### src/rtl/fifo_pkg.sv
// fifo_pkg: shared FIFO types, mode constants and pointer helpers.
package fifo_pkg;
  typedef int unsigned fifo_width_t;
  localparam int FIFO_STD  = 0;
  localparam int FIFO_FWFT = 1;
  function automatic fifo_width_t level_w(input int depth);
    return fifo_width_t'($clog2(depth + 1));
  endfunction
  function automatic int ptr_inc(input int ptr, input int depth);
    return (ptr == depth - 1) ? 0 : ptr + 1;
  endfunction
endpackage

### src/rtl/fifo_mem.sv
// fifo_mem: DEPTH x WIDTH storage, one write port, combinational read port.
module fifo_mem #(
  parameter int DEPTH = 16,
  parameter int WIDTH = 8,
  parameter int PW    = 4
) (
  input  logic             clk,
  input  logic             we,
  input  logic [PW-1:0]    waddr,
  input  logic [WIDTH-1:0] wdata,
  input  logic [PW-1:0]    raddr,
  output logic [WIDTH-1:0] rdata
);
  logic [WIDTH-1:0] mem [DEPTH];
  always_ff @(posedge clk) begin
    if (we) mem[waddr] <= wdata;
  end
  assign rdata = mem[raddr];
endmodule

### src/rtl/param_sync_fifo.sv
// param_sync_fifo: single-clock FIFO, any depth, standard or show-ahead read,
// exact flags from a registered level, flush and sticky error flags.
module param_sync_fifo
  import fifo_pkg::*;
#(
  parameter int DEPTH    = 16,
  parameter int WIDTH    = 8,
  parameter int AF_LEVEL = DEPTH - 2,
  parameter int AE_LEVEL = 2,
  parameter int FWFT     = FIFO_STD
) (
  input  logic                       clk,
  input  logic                       rst_n,
  input  logic                       wr_en,
  input  logic [WIDTH-1:0]           din,
  input  logic                       rd_en,
  input  logic                       flush,
  input  logic                       clr_err,
  output logic [WIDTH-1:0]           dout,
  output logic                       full,
  output logic                       empty,
  output logic                       almost_full,
  output logic                       almost_empty,
  output logic [$clog2(DEPTH+1)-1:0] level,
  output logic                       overflow,
  output logic                       underflow
);
  localparam int PW = $clog2(DEPTH);
  localparam int LW = int'(level_w(DEPTH));
  if (DEPTH < 2) begin : g_bad_depth
    $error("param_sync_fifo: DEPTH must be >= 2");
  end
  if (AF_LEVEL < 1 || AF_LEVEL > DEPTH) begin : g_bad_af
    $error("param_sync_fifo: AF_LEVEL must be in 1..DEPTH");
  end
  if (AE_LEVEL < 0 || AE_LEVEL >= DEPTH) begin : g_bad_ae
    $error("param_sync_fifo: AE_LEVEL must be in 0..DEPTH-1");
  end
  logic [PW-1:0]    wr_ptr, rd_ptr;
  logic [WIDTH-1:0] rd_data;
  logic             wr_ok, rd_ok;
  assign full         = level == LW'(DEPTH);
  assign empty        = level == '0;
  assign almost_full  = level >= LW'(AF_LEVEL);
  assign almost_empty = level <= LW'(AE_LEVEL);
  // full/empty gate each side on its own, so a same-cycle read never frees room for a write
  assign wr_ok = wr_en && !full && !flush;
  assign rd_ok = rd_en && !empty && !flush;
  fifo_mem #(.DEPTH(DEPTH), .WIDTH(WIDTH), .PW(PW)) u_mem (
    .clk  (clk),
    .we   (wr_ok),
    .waddr(wr_ptr),
    .wdata(din),
    .raddr(rd_ptr),
    .rdata(rd_data)
  );
  always_ff @(posedge clk or negedge rst_n) begin
    if (!rst_n) begin
      wr_ptr    <= '0;
      rd_ptr    <= '0;
      level     <= '0;
      overflow  <= 1'b0;
      underflow <= 1'b0;
    end else begin
      if (flush) begin
        wr_ptr <= '0;
        rd_ptr <= '0;
        level  <= '0;
      end else begin
        if (wr_ok) wr_ptr <= PW'(ptr_inc(32'(wr_ptr), DEPTH));
        if (rd_ok) rd_ptr <= PW'(ptr_inc(32'(rd_ptr), DEPTH));
        level <= (wr_ok && !rd_ok) ? level + 1'b1 : (rd_ok && !wr_ok) ? level - 1'b1 : level;
      end
      overflow  <= (wr_en && full && !flush) || (overflow && !clr_err);
      underflow <= (rd_en && empty && !flush) || (underflow && !clr_err);
    end
  end
  if (FWFT == FIFO_FWFT) begin : g_fwft
    assign dout = rd_data;
  end else begin : g_std
    always_ff @(posedge clk or negedge rst_n) begin
      if (!rst_n) dout <= '0;
      else if (rd_ok) dout <= rd_data;
    end
  end
endmodule

### config.mk
export PLATFORM = ihp-sg13g2
export DESIGN_NAME = param_sync_fifo
export DESIGN_NICKNAME = d
export VERILOG_FILES = /design/src/rtl/fifo_pkg.sv /design/src/rtl/fifo_mem.sv /design/src/rtl/param_sync_fifo.sv
export SDC_FILE = /design/constraint.sdc
export NUM_CORES = 1
export LEC_CHECK = 0
export BUFFER_PORTS_ARGS = -buffer_cell sg13g2_buf_2
export CAP_MARGIN = 20
export CORE_AREA = 18 18 162 165
export CTS_CLUSTER_SIZE = 5
export DETAILED_ROUTE_END_ITERATION = 12
export DIE_AREA = 0 0 180 183
export PLACE_DENSITY = 0.85
export SLEW_MARGIN = 20
export SYNTH_ARGS = -nofsm -noshare
export SYNTH_HDL_FRONTEND = slang
export SYNTH_SLANG_ARGS = --single-unit
### constraint.sdc
create_clock -name clk -period 2.3 [get_ports clk]
set_clock_uncertainty 0.2 [all_clocks]
set_input_delay 0.23 -clock clk [delete_from_list [all_inputs] [get_ports clk]]
set_output_delay 0.23 -clock clk [all_outputs]
set_load 0.05 [all_outputs]
==> results of run 1 <==
==> cell type report <==
cell class / count / area [sq um]
sequential: 151 / 7397
multi-input combinational: 283 / 5028
fill: 724 / 4788
clock buffer: 49 / 1504
tie: 128 / 929.0
timing repair buffer: 98 / 874.5
clock inverter: 9 / 48.99
inverter: 8 / 45.36
==> cell families after synthesis <==
family,synth area share (%)
flops,56.41
simple gates,5.258
mux,30.72
compound gates,1.590
xor+xnor,0.7749
other cells,0.05535
buf+inv,5.189
==> Yosys cell counts (all sizes together), types with 5 or more instances <==
library cell / instances
nand3: 9
mux2: 138
nand2: 14
inv: 8
buf: 56
a21oi: 7
mux4: 40
nor2: 17
dfrbpq: 151
nor4: 5
nand2b: 9
nor3: 6
o21ai: 8
==> layer usage <==
layer,GRT usage (%),wire length (um),vias up
Metal5,0,1,-
Metal4,0.3304,1155,2
Metal3,15.23,10120,160
Metal1,-,-,2295
Metal2,25.55,12000,2149
==> stage by stage <==
step / util, % / setup WS, ns / hold slack (ns)
2_1_floorplan: - / 0.5973 / 0.09853
3_3_place_gp: 68.37 / 0.2970 / 0.08352
3_5_place_dp: 68.37 / 0.2618 / 0.08260
4_1_cts: 76.77 / 0.2466 / 0.01171
5_1_grt: 76.77 / 0.1047 / 0.002257
6_report: 76.77 / 0.1978 / 0.02669
==> sequential cells by signal (all words and copies together) (netlist names) <==
register / flops
rd_ptr: 4
underflow: 1
overflow: 1
level: 5
wr_ptr: 4
u_mem.mem: 128
dout: 8
==> where the power goes <==
| part | internal [mW] | switching (mW) |
|---|---|---|
| clock | 2.07 | 0.913 |
| combinational | 0.857 | 0.697 |
| sequential | 3.99 | 0.155 |
==> worst max-delay path by stage <==
| stage | to | slack, ns | cells after the start | from |
|---|---|---|---|---|
| after floorplan | u_mem.mem[12][0] | 0.60 | 8 | level[3] |
| after global placement | u_mem.mem[3][4] | 0.30 | 7 | flush |
| after detailed placement | u_mem.mem[3][5] | 0.26 | 7 | flush |
| after CTS | u_mem.mem[3][5] | 0.25 | 8 | flush |
| after global routing | u_mem.mem[0][4] | 0.10 | 6 | level[0] |
| final | u_mem.mem[6][7] | 0.20 | 6 | flush |
==> tightest hold or removal path, cell delays in order <==
cell	delay (ns)
buf_2	0.06
buf_1	0.13
mux2_1	0.14
==> timing repair <==
item	CTS	global route
setup endpoints to repair	0	0
hold buffers	11	0
hold endpoints to repair	29	0
gates resized for setup	0	0
==> results.cfg, run 1 <==
[outcome]
outcome = finished, violations left
violations = max-fanout violations

[clock_tree]
cts.clk_slew.worst_paths_ns = 0.03
clk_path_buf_depth = 3
clockRootBuffer = buf_8
htreeDepth = 5
cts_setup_buffers = 0
clock-sinks = 151
cts_tree = done
cts-buffers-inserted = 49
clk_latency_ns = 0.37

[grt]
grt-ovfl-total = 0
grt_pass1_vias = 5016
grt_first_pass_wirelength_um = 36870
grt_max_degree = 17
antenna_found_initial = 0
grt_usage_pct = 9.940

[logic_synthesis]
synth_top_area_share_pct = 56.41
synth_area_per_cell_sq_um = 26.28
synth_ff_type = dfrbpq_1
syn_area_sq_mm = 0.01311
yosys_warnings = 1
synth_seq_area_share_pct = 56.41
synth_area_leaders = dfrbpq_1 (56%), mux2_1 (19%), mux4_1 (12%), buf_1 (1.7%), buf_8 (1.4%)
syn_inst = 499
synth_seq_cells = 151
synth_cell_type_count = 30
synth.largest_area_cell = dfrbpq_1

[hold_path]
worstHoldPathCells = 3
hold_end = u_mem.mem[2][2]
worstHoldStart = din[2]
holdCritPathClass = in -> reg

[floorplan]
dieHeight_um = 183
ios = 33
start_util_pct = 63.61
taps = 0
die_area_sq_mm = 0.03294
core_region_area_sq_mm = 0.02062
placementRows = 38
die_w_um = 180

[route]
wl_per_cell_um = 32.06
final_antenna_net_count = 0
first_pass_iters = 4
route.detailed.drc = 0
wl_um = 23270
drt_iter0_markers = 246
vias = 4606
vias_per_cell = 6.344

[power_and_ir_drop]
p_per_area_mw_per_mm2 = 548.6
leakage_nw = 431.6
irDropWorstVdd_uv = 5067
power.total_mw = 8.683

[worst_setup_path]
path_buf_inv = 2
worstSetupStartpointType = input pin
critPathMaxFanout = 8
path_cells = dlygate4sd3_1, buf_2, nand2b_1, nor4_1, nand2_1, mux2_1
crit_path_top_delay_cell = nand2_1
cp-end-kind = register
arrival_ns = 2.15
cp_slowest_stage_delay_ns = 0.56
reg2reg_depth = 6
r2r_slack_ns = 0.22
crit_required_ns = 2.34
r2r-end = u_mem.mem[6][7]
worst-setup-path-type = in -> reg
crit_family = simple AND/OR/NAND/NOR gates
r2r_start = level[0]

[timing]
max_freq_ghz = 0.4757
finalHoldViolations = 0
drv_fanout = 1
fin_crit_sh_pct = 91.40
grt_setup_unrepaired = no
fin_tns_setup_ns = 0
tightest_slew_ns = 0.5082
drv_slew = 0
setup_viol = 0
fin_crit_ns = 2.102
max_slew_margin_pct = 79.73

[cells_and_area]
final_nets = 733
num_antenna_cells = 0
layout_commonest_cell = dfrbpq_1
fin_cells = 726
layout-drive-gt1-share_pct = 11.98
final_cell_mix = dfrbpq_1 (151), mux2_1 (138), tiehi (128)
design_area_sq_mm = 0.01583
area_delta_synth_final_pct = 20.70

[placement]
placedInstanceArea_sq_mm = 0.01409
dp_cells = 657
place.gp.congestion = 0.4986
dp_hpwl_um = 16260
portBuffers = 32

[run]
drv_cap = 0
Power figures use the tool's default switching activity.
==> run 2: changes to the inputs <==
- CORE_AREA: 18 18 162 165 -> 18 18 213 216
- DIE_AREA: 0 0 180 183 -> 0 0 231 234
- PLACE_DENSITY: 0.85 -> 0.5
==> run 2 against run 1 <==
The run still ends with max-fanout violations unresolved. Sequential share of layout area is essentially flat. Worst setup slack improved by 0.11 ns. Worst hold slack worse by 0.011 ns. Core utilization is 35 points lower. Via count down 5.4%. Global-route usage shrank 3.8 points. Clock power is essentially flat. Count of clock-buffer cells in the layout did not move. Critical path type is now reg -> reg. Critical endpoint is now u_mem.mem[0][3]. Largest cell class unchanged. Largest power group unchanged.
==> results.cfg, run 2 (same netlist as run 1, synthesis figures left out) <==
[worst_setup_path]
cp-end-kind = register
worstSetupStartpointType = register
critPathMaxFanout = 8
arrival_ns = 2.05
path_cells = nor4_2, nand2_2, inv_2, nor4_1, nand2_1, mux2_1
cp_slowest_stage_delay_ns = 0.58
crit_family = simple AND/OR/NAND/NOR gates
crit_required_ns = 2.35
crit_path_top_delay_cell = nand2_1
worst-setup-path-type = reg -> reg
path_buf_inv = 1

[floorplan]
start_util_pct = 34.32
dieHeight_um = 234
taps = 0
die_area_sq_mm = 0.05405
core_region_area_sq_mm = 0.03821
die_w_um = 231
ios = 33
placementRows = 52

[grt]
grt-ovfl-total = 0
grt_usage_pct = 6.121
grt_max_degree = 17
antenna_found_initial = 0
grt_pass1_vias = 4872
grt_first_pass_wirelength_um = 36420

[route]
final_antenna_net_count = 0
drt_iter0_markers = 147
wl_per_cell_um = 33.25
wl_um = 24010
vias_per_cell = 6.032
route.detailed.drc = 0
first_pass_iters = 4
vias = 4355

[clock_tree]
clk_path_buf_depth = 3
postCtsHoldBufs = 12
cts_setup_buffers = 0
cts-buffers-inserted = 49
cts_tree = done
clk_latency_ns = 0.37
clock-sinks = 151
ctsResizeCount = 0
clockRootBuffer = buf_8
htreeDepth = 5
cts.clk_slew.worst_paths_ns = 0.02

[timing]
hold-worst-slack_ns = 0.01583
fin_crit_ns = 1.995
grt_setup_unrepaired = no
setup_viol = 0
finalHoldViolations = 0
drv_fanout = 1
drv_slew = 0
max_slew_margin_pct = 73.66
tightest_slew_ns = 0.6605
fin_crit_sh_pct = 86.73
fin_tns_setup_ns = 0
max_freq_ghz = 0.5013

[cells_and_area]
final_cell_mix = dfrbpq_1 (151), mux2_1 (138), tiehi (128)
area_delta_synth_final_pct = 20.58
fillers = 2239
fin_cells = 722
num_antenna_cells = 0
top_register = u_mem.mem
final_nets = 729
design_area_sq_mm = 0.01581
layout_commonest_cell = dfrbpq_1
largest_reg_flops = 128
layout-drive-gt1-share_pct = 12.33
top_regs = u_mem.mem (128), dout (8), level (5)

[placement]
portBuffers = 32
placedInstanceArea_sq_mm = 0.01406
dp_cells = 652
dp_hpwl_um = 16950
place.gp.congestion = 0.4880

[power_and_ir_drop]
leakage_nw = 1505
irDropWorstVdd_uv = 11970
power.total_mw = 8.661
p_per_area_mw_per_mm2 = 547.8

[outcome]
outcome = finished, violations left
violations = max-fanout violations

[run]
drv_cap = 0

[hold_path]
holdCritPathClass = in -> reg
[run 2: changes by cell type in the layout (fill, tap and decap cells not counted), sizes merged]
cell / previous run / this run
buf: 136 / 131
dlygate4sd3: 11 / 12
[run 2: layout make-up]
class / count / area (sq um) / area share, %
Multi-Input combinational cell: 283 / 5028 / 31.80
Sequential cell: 151 / 7397 / 46.79
Clock buffer: 49 / 1504 / 9.513
Clock inverter: 9 / 48.99 / 0.3098
Inverter: 8 / 45.36 / 0.2869
Timing Repair Buffer: 94 / 858.2 / 5.428
Tie cell: 128 / 929.0 / 5.876
[run 2: power by group]
part,switching [mW],internal [mW]
clock,0.915,2.07
sequential,0.135,3.99
combinational,0.690,0.857
total,1.74,6.92
[run 2: stage by stage]
step | worst slack, ns | util (%)
floorplan | 0.5973 | -
global placement | 0.3004 | 36.80
detailed placement | 0.2493 | 36.80
CTS | 0.2150 | 41.38
global route | 0.1334 | 41.38
finish | 0.3051 | 41.38
[run 2: worst paths after layout]
path | startpoint | endpoint | slack [ns] | cells past startpoint
min in group asynchronous | rst_n | level[4] | 0.22 | 2
setup reg to reg | level[0] | u_mem.mem[0][3] | 0.31 | 6
setup / recovery | level[0] | u_mem.mem[0][3] | 0.31 | 6
hold reg to reg | overflow | overflow | 0.09 | 2
max in group asynchronous | rst_n | dout[0] | 1.34 | 3
hold / removal | din[4] | u_mem.mem[8][4] | 0.02 | 3
[run 2: tightest hold or removal path: stages]
cell,delay (ns)
buf_2,0.06
buf_1,0.13
mux2_1,0.13
[run 2: layer usage]
| layer | vias up | wire length [um] | track usage (%) |
|---|---|---|---|
| Metal2 | 2019 | 12000 | 14.15 |
| Metal1 | 2291 | - | - |
| Metal4 | 0 | 205 | 0 |
| Metal3 | 45 | 11800 | 10.70 |
| Metal5 | - | 0 | 0 |
==> run 3: changes to the inputs <==
- CORE_AREA: 18 18 213 216 -> 18 18 173 176
- DIE_AREA: 0 0 231 234 -> 0 0 191 194
- PLACE_DENSITY: 0.5 -> 0.74
==> run 3 against run 2 <==
The flow still finishes with violations (max-fanout violations). Clock power about the same. Worst setup slack improved by 0.064 ns. Final cell count is 2.2% higher. Register-to-register slack improved by 0.07 ns. Sequential power hardly changed. Sequential share of layout area decreased by 0.37 points. Core utilization rose by 25 points.
==> results.cfg, run 3 (same netlist as run 1, synthesis figures left out) <==
[outcome]
outcome = finished, violations left
violations = max-fanout violations

[timing]
fin_crit_ns = 1.930
max_slew_margin_pct = 78.57
fin_crit_sh_pct = 83.93
max_freq_ghz = 0.5180
tightest_slew_ns = 0.5372
fin_tns_setup_ns = 0
drv_slew = 0
drv_fanout = 1
finalHoldViolations = 0
grt_setup_unrepaired = no
setup_viol = 0

[worst_setup_path]
crit_family = simple AND/OR/NAND/NOR gates
cp_slowest_stage_delay_ns = 0.40
timing.critical_path.mode_cell = buf_2
worstSetupStartpointType = input pin
cp-end-kind = register
crit_path_top_delay_cell = nor4_1
path_buf_inv = 3
critPathMaxFanout = 8
arrival_ns = 1.98
crit_required_ns = 2.35
worst-setup-path-type = in -> reg
path_cells = dlygate4sd3_1, buf_2, nand2b_1, nor4_1, nand2_1, buf_2, mux2_1

[floorplan]
core_region_area_sq_mm = 0.02395
die_area_sq_mm = 0.03705
ios = 33
start_util_pct = 54.74
placementRows = 41
die_w_um = 191
taps = 0
dieHeight_um = 194

[cells_and_area]
top_regs = u_mem.mem (128), dout (8), level (5)
layout_commonest_cell = dfrbpq_1
top_register = u_mem.mem
final_nets = 745
num_antenna_cells = 0
layout-drive-gt1-share_pct = 12.33
area_delta_synth_final_pct = 21.53
final_cell_mix = dfrbpq_1 (151), mux2_1 (138), tiehi (128)
largest_reg_flops = 128

[grt]
antenna_found_initial = 0
grt_first_pass_wirelength_um = 35330
grt-ovfl-total = 0
grt_usage_pct = 8.585
grt_max_degree = 17
grt_pass1_vias = 4925

[placement]
portBuffers = 32
dp_hpwl_um = 17030
place.gp.congestion = 0.4664

[route]
vias_per_cell = 6.100
route.detailed.drc = 0
drt_iter0_markers = 208
vias = 4502
first_pass_iters = 4
wl_per_cell_um = 31.26
wl_um = 23070
final_antenna_net_count = 0

[clock_tree]
cts.clk_slew.worst_paths_ns = 0.03
clock-sinks = 151
clk_latency_ns = 0.37
htreeDepth = 5
cts_setup_buffers = 0
cts-buffers-inserted = 49
cts_tree = done
clk_path_buf_depth = 3
ctsResizeCount = 0
clockRootBuffer = buf_8

[power_and_ir_drop]
irDropWorstVdd_uv = 3452
leakage_nw = 618.8
power.total_mw = 8.651
p_per_area_mw_per_mm2 = 542.9

[hold_path]
holdCritPathClass = in -> reg

[run]
drv_cap = 0
## run 3: cell types whose count changed in the layout (fill, tap and decap cells not counted)
cell   previous run  this run
buf_1            45        59
buf_2            37        38
buf_4             0         1
## run 3: cell type report
cell class | count | area (sq um)
Clock inverter | 9 | 48.99
Multi-Input combinational cell | 283 | 5028
Sequential cell | 151 | 7397
Tie cell | 128 | 929.0
Fill cell | 1071 | 8018
Clock buffer | 49 | 1504
Inverter | 8 | 45.36
Timing Repair Buffer | 110 | 983.4
## run 3: repair_timing
item | in CTS | in global routing
hold endpoints to repair | 33 | 0
setup endpoints to repair | 0 | 0
hold buffers | 12 | 0
## run 3: tightest hold or removal path, cell delays in order
cell and delay, ns:
buf_2 0.06, buf_1 0.15, mux2_1 0.15
## run 3: metal layers
layer / vias to the layer above / track usage (%) / wire (um)
Metal1: 2314 / - / -
Metal2: 2110 / 21.73 / 12550
Metal3: 78 / 13.54 / 10180
Metal4: 0 / 0.04915 / 342
Metal5: - / 0 / 0
## run 3: worst paths after layout
check                      startpoint                to  slack [ns]  cells after the start
setup reg to reg             level[0]  u_mem.mem[15][4]        0.38                      6
hold / removal                 din[0]   u_mem.mem[6][0]        0.06                      3
max in group asynchronous       rst_n         rd_ptr[3]        1.09                      4
hold reg to reg               dout[0]           dout[0]        0.12                      1
min in group asynchronous       rst_n         underflow        0.33                      2
setup / recovery                flush  u_mem.mem[10][6]        0.37                      7
## run 3: power by group
| group | switching [mW] | internal (mW) | total, mW |
|---|---|---|---|
| Sequential | 0.138 | 3.99 | 4.13 |
| Clock | 0.900 | 2.07 | 2.97 |
| Combinational | 0.690 | 0.860 | 1.55 |
| Total | 1.73 | 6.92 | 8.65 |
## run 3: through the flow
stage / utilization, % / std cells / area, sq um / setup slack [ns] / hold slack (ns)
2_1_floorplan: - / 626 / 14030 / 0.5973 / 0.09853
3_3_place_gp: 59.23 / 668 / 14190 / 0.3908 / 0.1084
3_5_place_dp: 59.23 / 668 / 14190 / 0.3832 / 0.1011
4_1_cts: 66.53 / 738 / 15940 / 0.3670 / 0.02964
5_1_grt: 66.53 / 738 / 15940 / 0.2298 / 0.03035
6_report: 66.53 / 738 / 15940 / 0.3695 / 0.05760
